## src/rtl/vpu_cmd_issuer.sv

```systemverilog
// Command issuer toward vector_unit: buffers controller commands in a small FIFO
// and keeps at most one outstanding on cmd/cmd_valid/cmd_ready until cmd_done.
module vpu_cmd_issuer #(
    parameter int CMD_WIDTH = 128,
    parameter int DEPTH     = 4,
    parameter int TIMEOUT   = 1024,
    parameter int CNT_WIDTH = 16
) (
    input  logic                 clk,
    input  logic                 rst_n,
    input  logic [CMD_WIDTH-1:0] in_cmd,
    input  logic                 in_valid,
    output logic                 in_ready,
    output logic [CMD_WIDTH-1:0] cmd,
    output logic                 cmd_valid,
    input  logic                 cmd_ready,
    input  logic                 cmd_done,
    output logic                 busy,
    output logic [CNT_WIDTH-1:0] issued_count,
    output logic [CNT_WIDTH-1:0] done_count,
    output logic                 err_timeout,
    output logic                 err_spurious,
    input  logic                 clear_err
);

    localparam int AW  = $clog2(DEPTH);
    localparam int WDW = (TIMEOUT > 1) ? $clog2(TIMEOUT) : 1;
    localparam logic [WDW-1:0] WD_LAST = WDW'(TIMEOUT - 1);

    typedef enum logic [1:0] {S_IDLE, S_ISSUE, S_WAIT, S_HALT} state_t;

    logic [CMD_WIDTH-1:0] mem [DEPTH];
    logic [AW:0]          wr_ptr_q, wr_ptr_d, rd_ptr_q, rd_ptr_d;
    state_t               state_q, state_d;
    logic                 cmd_valid_q, cmd_valid_d;
    logic [CNT_WIDTH-1:0] issued_q, issued_d, done_q, done_d;
    logic [WDW-1:0]       wd_q, wd_d;
    logic                 err_to_q, err_to_d, err_sp_q, err_sp_d;
    logic                 full, empty, push, pop, timeout_hit, spurious;

    // Extra pointer MSB distinguishes full from empty when the indices match.
    assign empty = (wr_ptr_q == rd_ptr_q);
    assign full  = (wr_ptr_q[AW] != rd_ptr_q[AW]) &&
                   (wr_ptr_q[AW-1:0] == rd_ptr_q[AW-1:0]);
    assign push  = in_valid && !full;
    assign pop   = cmd_valid_q && cmd_ready;

    assign in_ready     = !full;
    assign cmd          = empty ? '0 : mem[rd_ptr_q[AW-1:0]];
    assign cmd_valid    = cmd_valid_q;
    assign busy         = (state_q != S_IDLE) || !empty;
    assign issued_count = issued_q;
    assign done_count   = done_q;
    assign err_timeout  = err_to_q;
    assign err_spurious = err_sp_q;

    always_comb begin
        state_d     = state_q;
        wr_ptr_d    = wr_ptr_q + (AW+1)'(push);
        rd_ptr_d    = rd_ptr_q + (AW+1)'(pop);
        issued_d    = issued_q + CNT_WIDTH'(pop);
        done_d      = done_q;
        wd_d        = wd_q;
        timeout_hit = 1'b0;
        spurious    = 1'b0;
        case (state_q)
            S_IDLE: begin
                spurious = cmd_done;
                if (!empty) state_d = S_ISSUE;
            end
            S_ISSUE: begin
                spurious = cmd_done;
                if (cmd_ready) begin
                    state_d = S_WAIT;
                    wd_d    = '0;
                end
            end
            S_WAIT: begin
                wd_d = wd_q + WDW'(1);
                // A done on the expiry edge completes normally.
                if (cmd_done) begin
                    done_d  = done_q + CNT_WIDTH'(1);
                    state_d = empty ? S_IDLE : S_ISSUE;
                end else if (TIMEOUT != 0 && wd_q == WD_LAST) begin
                    timeout_hit = 1'b1;
                    state_d     = S_HALT;
                end
            end
            S_HALT: begin
                spurious = cmd_done;
                if (clear_err) begin
                    state_d = S_IDLE;
                    wd_d    = '0;
                end
            end
            default: state_d = S_IDLE;
        endcase
        cmd_valid_d = (state_d == S_ISSUE);
        err_to_d    = (err_to_q && !clear_err) || timeout_hit;
        err_sp_d    = (err_sp_q && !clear_err) || spurious;
    end

    always_ff @(posedge clk or negedge rst_n) begin
        if (!rst_n) begin
            state_q     <= S_IDLE;
            wr_ptr_q    <= '0;
            rd_ptr_q    <= '0;
            cmd_valid_q <= 1'b0;
            issued_q    <= '0;
            done_q      <= '0;
            wd_q        <= '0;
            err_to_q    <= 1'b0;
            err_sp_q    <= 1'b0;
        end else begin
            state_q     <= state_d;
            wr_ptr_q    <= wr_ptr_d;
            rd_ptr_q    <= rd_ptr_d;
            cmd_valid_q <= cmd_valid_d;
            issued_q    <= issued_d;
            done_q      <= done_d;
            wd_q        <= wd_d;
            err_to_q    <= err_to_d;
            err_sp_q    <= err_sp_d;
        end
    end

    // Storage needs no reset: cmd is masked to zero while the FIFO is empty.
    always_ff @(posedge clk) begin
        if (push) mem[wr_ptr_q[AW-1:0]] <= in_cmd;
    end

endmodule

```

## config.mk

```make
export PLATFORM = asap7
export DESIGN_NAME = vpu_cmd_issuer
export DESIGN_NICKNAME = d
export VERILOG_FILES = /design/src/rtl/vpu_cmd_issuer.sv
export SDC_FILE = /design/constraint.sdc
export NUM_CORES = 1
export LEC_CHECK = 0
export ABC_AREA = 1
export BUFFER_PORTS_ARGS = -buffer_cell BUFx2_ASAP7_75t_R
export CAP_MARGIN = 10
export CORE_ASPECT_RATIO = 0.9
export CORE_MARGIN = 1
export CORE_UTILIZATION = 42
export CORNER = BC
export CTS_CLUSTER_SIZE = 25
export DETAILED_ROUTE_END_ITERATION = 8
export GPL_ROUTABILITY_DRIVEN = 0
export GPL_TIMING_DRIVEN = 0
export PLACE_DENSITY_LB_ADDON = 0.3
export SLEW_MARGIN = 20
export SYNTH_ARGS = -nofsm -noshare
export SYNTH_HDL_FRONTEND = slang
export SYNTH_SLANG_ARGS = --single-unit
```

## constraint.sdc

```tcl
# times in ps, capacitances in fF
create_clock -name clk -period 392 [get_ports clk]
set_clock_uncertainty 20 [all_clocks]
set_input_delay 78.4 -clock clk [delete_from_list [all_inputs] [get_ports clk]]
set_output_delay 78.4 -clock clk [all_outputs]
set_load 1 [all_outputs]
```

Word level (Yosys, flattened, before mapping)

Memories as Yosys holds them, arrays and structs flattened.
Cells that the tools add are included.

Bits in read-only memories: 0
Output and inout bits: 165
Bits of input ports: 134
Latch bits: 0
Bits in registers: 53
Word-level logic and storage cells: 59
Memories kept: 1
Memory bits (writable): 512

Mux-type cells: 17
Multipliers: 0
Order comparisons: 0
Shift operators: 0
Equal/unequal tests: 10
Bitwise logic cells: 0
Reductions and logical operators: 17
$add $sub $neg: 5
Div/mod/pow operators: 0

Memory list:

| memory | depth | bits a word | read ports | clocked after memory_dff | wr ports | line | text |
|---|---|---|---|---|---|---|---|
| mem    | 4     | 128         | 1          | 0                        | 1        | 32   | `logic [CMD_WIDTH-1:0] mem [DEPTH];` |

Operator list:

| cell                                                | count |
|---|---|
| 2-to-1 mux 128 bit                                  | 1 |
| case mux 10 bit (3 select lines)                    | 1 |
| 2-to-1 mux 10 bit                                   | 2 |
| adder 16 x 1 -> 16 bit                              | 1 |
| adder 16 x 1 -> 16 bit, second input constant       | 1 |
| adder 10 x 1 -> 10 bit, second input constant       | 1 |
| equality test 10 bit, second input constant         | 1 |
| 2-to-1 mux 2 bit                                    | 5 |
| case mux 2 bit (4 select lines)                     | 1 |
| 2-to-1 mux 1 bit                                    | 7 |
| adder 3 x 1 -> 3 bit                                | 2 |
| logical AND 1 bit                                   | 5 |
| equality test 2 x 1 -> 1 bit, second input constant | 2 |
| equality test 2 bit, second input constant          | 2 |
| != test 2 bit, second input constant                | 2 |
| equality test 3 bit                                 | 1 |
| logical NOT 1 bit                                   | 3 |
| logical OR 1 bit                                    | 3 |
| AND reduction 3 bit                                 | 1 |
| nonzero test 3 bit                                  | 1 |
| OR reduction 3 bit                                  | 1 |
| equality test 2 bit                                 | 1 |
| logical NOT 2 bit                                   | 1 |
| AND reduction 2 bit                                 | 1 |
| 2 further kinds                                     | 2 |

Depth between registers and ports, before layout

Gate-level depths: netlist (run 1).

Depth after elaboration: 6
Depth in mapped cells: 11
Depth with buffers taken out: 10

Worst setup path after synthesis (run 1)

No wires, ideal clock.

Kind: input to register
From: in cmd_ready
To: reg issued_q[13] (netlist: issued_count[13])
Data arrival time: 246.0 ps
Setup time: 14.7 ps
Cell stages on the path: 10
Buffers on the path: 0
Data required time: 357.3 ps
Setup slack: 111.3 ps
Cells stage by stage: INVx1 -> NOR2x1 -> NAND2x1 -> NOR2x1 -> NAND2x1 -> NOR2x1 -> NAND2x1 -> NOR2x1 -> NAND2x1 -> XOR2x2

Longest elaborated chain between the ends: 2

Ends and longest elaborated chain:

| element                | line | text |
|---|---|---|
| start: declaration     | 16   | `input logic cmd_ready,` |
| logical AND 1 bit      | 46   | `assign pop = cmd_valid_q && cmd_ready;` |
| adder 16 x 1 -> 16 bit | 61   | `issued_d = issued_q + CNT_WIDTH'(pop);` |
| via issued_d[13]       | 36   | `logic [CNT_WIDTH-1:0] issued_q, issued_d, done_q, done_d;` |
| end signal: assignment | 119  | `issued_q <= issued_d;` |
| end: declaration       | 36   |  |

The timed path passes the listed nets, and every way through them passes these cells.
A chain may end at the register's enable or synchronous reset.

Worst setup path after layout (run 1)

From: reg rd_ptr_q[0]
To: out cmd[70]

Longest elaborated chain between the ends: 2
Elaborated cells on any way between the ends: 3
Those cells by class: eq/ne: 1; mux: 1; memory: 1

Ends and longest elaborated chain:

| element                                                     | line | text |
|---|---|---|
| start: declaration                                          | 33   | `logic [AW:0] wr_ptr_q, wr_ptr_d, rd_ptr_q, rd_ptr_d;` |
| start signal: assignment                                    | 117  | `rd_ptr_q <= rd_ptr_d;` |
| memory (4 x 128 bit) or equality test 3 bit (tied branches) | --   |  |
| 2-to-1 mux 128 bit (*)                                      | 49   | `assign cmd = empty ? '0 : mem[rd_ptr_q[AW-1:0]];` |
| end: declaration                                            | 14   | `output logic [CMD_WIDTH-1:0] cmd,` |

Mark *: on every way between the ends. The rest lies on a longest branch, timed or not.

==> flow_summary.json, run 1 <==
{
  "run_status": "finished clean",
  "comb_power_share_pct": 54.9,
  "timing.rr.start": "rd_ptr_q[0]",
  "fin_crit_ps": 386,
  "setup_viol": 0,
  "synth_cell_types": 30,
  "ys_async_sr_fraction_pct": 9.38,
  "arrival_ps": 287,
  "rsz0062_at_grt": "true",
  "synth_area_sq_um": 390,
  "r2r_cells": 10,
  "yosysSeqAreaShare_pct": 43.4,
  "wirelength_um": 9290,
  "yosys-top-cells-area": "DFFHQNx1, OA21x2, NOR2x1",
  "tightest_slew_ps": 170,
  "final_cell_mix": "INVx1, OA21x2, NOR2x1",
  "portBuffers": 298,
  "crit_path_start": "rd_ptr_q[0]",
  "fp-row-count": 106,
  "pwr-share-clk_pct": 12.5,
  "yosysTopAreaCellShare_pct": 38.2,
  "cts_tree": "done",
  "drc_errors": 0,
  "timing.slew.headroom_pct": 47.0,
  "max-cap-violations": 0,
  "grt_usage_pct": 10.3,
  "cts.sinks": 565,
  "ir_worst_vdd_mv": 10.7,
  "cts_buffers": 29,
  "final_util_pct": 47.5,
  "p_leak_nw": 250,
  "mostFrequentLayoutCell": "INVx1",
  "power.density_mw_per_mm2": 30000,
  "synth-seq-cells": 565,
  "ant_nets": 0,
  "hold_class": "input pin to register",
  "synthCells": 3289,
  "cts_max_path_buffers": 3,
  "grt_pass1_vias": 24300,
  "fin_setup_tns_ps": 0,
  "clock_latency_ps": 79,
  "critPathCaptureType": "output pin",
  "timing.rr.end": "mem[1][52]",
  "grt_max_degree": 54,
  "min_path_cells": 3,
  "m2_length_um": 4030,
  "insertedDiodeCount": 0,
  "route.m4.wl_um": 705,
  "drtPass1Iterations": 5,
  "drive_gt1_share_pct": 34.4,
  "crit_type": "register to output pin",
  "core_sq_um": 918,
  "syn_area_per_cell_sq_um": 0.119,
  "p_sw_mw": 4.52,
  "wl_m3_um": 4260,
  "dieWidth_um": 34.1,
  "dr_total_vias": 27300,
  "p_sw_share_pct": 34.6,
  "cp-start-kind": "register",
  "crit_fanout": 10,
  "grt_pass1_wl_um": 13700,
  "cts-htree-levels": 1,
  "place_hpwl_um": 6460,
  "grt_overflow": 0,
  "worst_hold_slack_ps": 9.65,
  "viasPerCell": 6.87,
  "internal_power_mw": 8.55,
  "dieArea_sq_mm": 0.00106,
  "drv_slew": 0,
  "hold_viol": 0,
  "dr.max_layer_used": "M5",
  "final_nets": 3811,
  "syn2layout_area_growth_pct": 11.7,
  "worstHoldStart": "cmd_done",
  "holdPathEnd": "err_spurious",
  "required_ps": 294,
  "ys.flop_type": "DFFHQNx1",
  "period_share_pct": 98.4,
  "die_h_um": 30.9,
  "reg2reg_slack_ps": 118,
  "drt_iter0_drc": 393,
  "wl_per_cell_um": 2.34,
  "synth_top_cell_by_area": "DFFHQNx1",
  "clk_transition_reported_paths_ps": 15,
  "synth_warnings": 1,
  "initial_core_util_pct": 42.5,
  "clock.fmax_mhz": 2590,
  "power_frac_seq_pct": 32.6,
  "ctsRootBufferMaster": "BUFx8",
  "io_pins": 299
}
==> Yosys cell counts (all sizes together) (3+ instances only) <==
library cell	number
AO21	518
INV	700
AO22	3
AOI21	3
BUF	212
NAND2	25
AND4	3
AOI211	3
OR4	3
XOR2	34
DFFHQN	512
OA21	651
AO32	3
AND2	6
NAND3	3
DFFASRHQN	53
AND3	6
NOR2	543
==> registers in the layout, summed over array words and instances (netlist names) <==
name,flops
cmd_valid,1
done_count,16
err_spurious,1
err_timeout,1
issued_count,16
mem,512
rd_ptr_q,3
state_q,2
wd_q,10
wr_ptr_q,3
==> cell type report <==
cell class / count / area, sq um
inverter: 700 / 30.6
clock buffer: 43 / 11.5
tie: 53 / 2.32
buffer: 212 / 19.1
timing repair buffer: 305 / 22.3
fill: 5042 / 482
multi-input combinational: 1811 / 172
clock inverter: 10 / 1.05
tap: 266 / 7.76
sequential: 565 / 169
==> cell families (layout without fill, tap and decap cells) <==
group	count (synthesis)	after routing	share of synthesized area, %
AO/OA/AOI/OAI	1184	1184	29.1
buffers and inverters	912	1270	12.5
AND/OR/NAND/NOR	592	592	13.5
flip-flops	565	565	43.4
XOR/XNOR	35	35	1.44
other	1	53	0.0112
==> routing by layer <==
| layer | track usage [%] | up-vias |
|---|---|---|
| M2 | 26.1 | 14900 |
| M4 | 2.03 | 231 |
| M7 | 0 | - |
| M1 | - | 10900 |
| M6 | 0 | 0 |
| M5 | 1.88 | 0 |
| M3 | 20.1 | 1238 |
==> through the flow <==
step	instances	cell area, sq um	power [mW]	setup slack, ps
after global placement	3905	422	11.4	49.4
after CTS	3964	436	13.1	1.52
final	3965	436	13.1	6.39
after floorplan	3341	393	9.92	111
after detailed placement	3905	422	11.5	50.3
after global routing	3965	436	13.5	-3.35
==> worst max-delay path, stage by stage (launching register included) <==
cell,delay (ps)
DFFASRHQNx1,40
BUFx3,19
XOR2x2,27
NOR2x2,15
NAND2x2,18
BUFx12f,19
BUFx3,25
OA21x2,20
BUFx2,14
==> what timing repair did <==
action                     4_1_cts  5_1_grt
hold endpoints to repair         4        0
setup buffers                    2        1
setup endpoints to repair      128       72
gates resized for setup         22       14
hold buffers                     4        0
==> how the worst max path moves through the flow <==
stage | to | slack (ps) | depth (start not counted)
2_1_floorplan | issued_count[13] | 111 | 10
4_1_cts | cmd[73] | 2 | 7
6_report | cmd[70] | 6 | 8
5_1_grt | cmd[73] | -3 | 8
3_5_place_dp | cmd[17] | 50 | 7
3_3_place_gp | cmd[17] | 49 | 7
==> power groups by stage <==
| stage | logic (mW) | registers [mW] | clock network (mW) |
|---|---|---|---|
| global placement | 7.09 | 4.35 | 0 |
| floorplan | 5.58 | 4.33 | 0 |
| detailed placement | 7.10 | 4.36 | 0 |
| global route | 7.51 | 4.30 | 1.70 |
| finish | 7.17 | 4.27 | 1.63 |
| CTS | 7.18 | 4.27 | 1.65 |
Note: power is estimated with default switching activity, not from simulation.
==> run 2: changes to the inputs <==
- CORE_MARGIN: 1 -> 1.5
==> flow_summary.json, run 2 (synthesis results as in run 1) <==
{
  "run_status": "finished clean",
  "grt_overflow": 0,
  "tightest_slew_ps": 206,
  "ir_worst_vdd_mv": 12.0,
  "clock.fmax_mhz": 2600,
  "cts.sinks": 565,
  "critPathCaptureType": "output pin",
  "fp-row-count": 106,
  "setup_ws_ps": 7.91,
  "wirelength_um": 9580,
  "crit_type": "register to output pin",
  "path_cells": "BUFx3, XOR2x2, NOR2x2, NAND2x2, BUFx12f, BUFx3, BUFx12f, OA21x2, BUFx2",
  "mostFrequentLayoutCell": "INVx1",
  "p_leak_nw": 256,
  "final_cell_mix": "INVx1, OA21x2, NOR2x1",
  "final_nets": 3824,
  "setup_viol": 0,
  "rsz0062_at_grt": "true",
  "cts-htree-levels": 1,
  "portBuffers": 298,
  "syn2layout_area_growth_pct": 12.7,
  "cts_max_path_buffers": 3,
  "crit_fanout": 7,
  "core_sq_um": 918,
  "cts_tree": "done",
  "clock_latency_ps": 78,
  "max-cap-violations": 0,
  "cts_buffers": 30,
  "dieWidth_um": 35.1,
  "grt_usage_pct": 9.92,
  "initial_core_util_pct": 42.5,
  "viasPerCell": 6.92,
  "drc_errors": 0,
  "period_share_pct": 98.0,
  "slowest_stage": "DFFASRHQNx1",
  "finalPower_mw": 13.4,
  "io_pins": 299,
  "hold_viol": 0,
  "drive_gt1_share_pct": 34.7,
  "fin_crit_ps": 384,
  "ant_nets": 0,
  "grt_max_degree": 54,
  "die_h_um": 31.9,
  "critPathMaxStageDelay_ps": 39,
  "ctsRootBufferMaster": "BUFx8",
  "wl_per_cell_um": 2.41,
  "grt_pass1_vias": 24400,
  "cp-start-kind": "register",
  "required_ps": 294,
  "power.density_mw_per_mm2": 30400,
  "largest_reg_flops": 512,
  "hold_class": "input pin to async pin",
  "dr_total_vias": 27500,
  "place_hpwl_um": 6690,
  "insertedDiodeCount": 0,
  "clk_transition_reported_paths_ps": 15,
  "arrival_ps": 286,
  "drv_slew": 0,
  "dieArea_sq_mm": 0.00112,
  "drt_iter0_drc": 392,
  "place_worst_setup_slack_ps": 47.2,
  "timing.slew.headroom_pct": 35.7,
  "grt_pass1_wl_um": 14100,
  "drtPass1Iterations": 4
}
[run 2: changes by cell type in the layout (fill, tap and decap cells not counted)]
cell,previous run,this run
INVx3,7,5
BUFx16f,26,28
BUFx24,1,2
BUFx6f,29,32
BUFx4f,19,17
INVx6,0,2
INVx2,1,2
BUFx3,38,58
BUFx2,435,416
CKINVDCx10,1,0
INVx4,1,2
BUFx12f,2,10
BUFx8,5,4
CKINVDCx8,0,1
[run 2: per-stage QoR]
stage                     cells  instance area [sq um]  hold slack [ps]  TNS, ps  utilization, %
after global placement     3905                    422             19.9        0            46.0
after floorplan            3341                    393             18.2        0               -
after detailed placement   3905                    422             19.6        0            46.0
after CTS                  3967                    436             2.81        0            47.5
final                      3979                    440             4.80        0            47.9
after global routing       3979                    440             3.66     -203            47.9
[run 2: power breakdown]
| part | total (mW) | switching [mW] | internal, mW |
|---|---|---|---|
| Sequential | 4.27 | 0.289 | 3.98 |
| Clock | 1.71 | 0.813 | 0.899 |
| Combinational | 7.39 | 3.49 | 3.90 |
[run 2: cell type report]
class                   instances  area (sq um)
multi-input cells            1811           172
plain buffers                 212          19.9
repair buffers                317          24.4
fillers                      5041           478
flip-flops and latches        565           169
tie cells                      53          2.32
clock buffers                  43          12.1
clock inverters                12          1.25
inverters                     700          30.6
well taps                     266          7.76
[run 2: repair_timing]
| item | CTS | global route |
|---|---|---|
| setup buffers | 2 | 9 |
| hold buffers | 5 | 0 |
| hold endpoints to repair | 4 | 0 |
| resized for setup | 19 | 64 |
| cloned | 0 | 3 |
| setup endpoints to repair | 128 | 121 |
| pin swaps | 0 | 2 |
[run 2: critical path, delay by kind of cell (launching register included)]
family,cells,cell delay (ps)
XOR/XNOR,1,27
flip-flops,1,39
AND/OR/NAND/NOR,2,29
buffers and inverters,5,81
AO/OA/AOI/OAI,1,19
[run 2: final timing paths]
kind	start	end	slack, ps	cells after the start
setup / recovery	rd_ptr_q[0]	cmd[76]	8	9
hold / removal	rst_n	issued_count[5]	5	1
setup reg to reg	rd_ptr_q[0]	mem[1][47]	108	11
hold reg to reg	issued_count[14]	issued_count[14]	20	1
max in group asynchronous	rst_n	done_count[11]	292	1
min in group clk	in_valid	wr_ptr_q[0]	10	3
[run 2: routing by layer]
| layer | up-vias | routed length [um] | global-route usage (%) |
|---|---|---|---|
| M1 | 10900 | - | - |
| M2 | 15000 | 4070 | 24.7 |
| M3 | 1309 | 4450 | 19.7 |
| M4 | 247 | 786 | 2.19 |
| M5 | 0 | 277 | 1.69 |
| M6 | 0 | 0 | 0 |
| M7 | - | 0 | 0 |
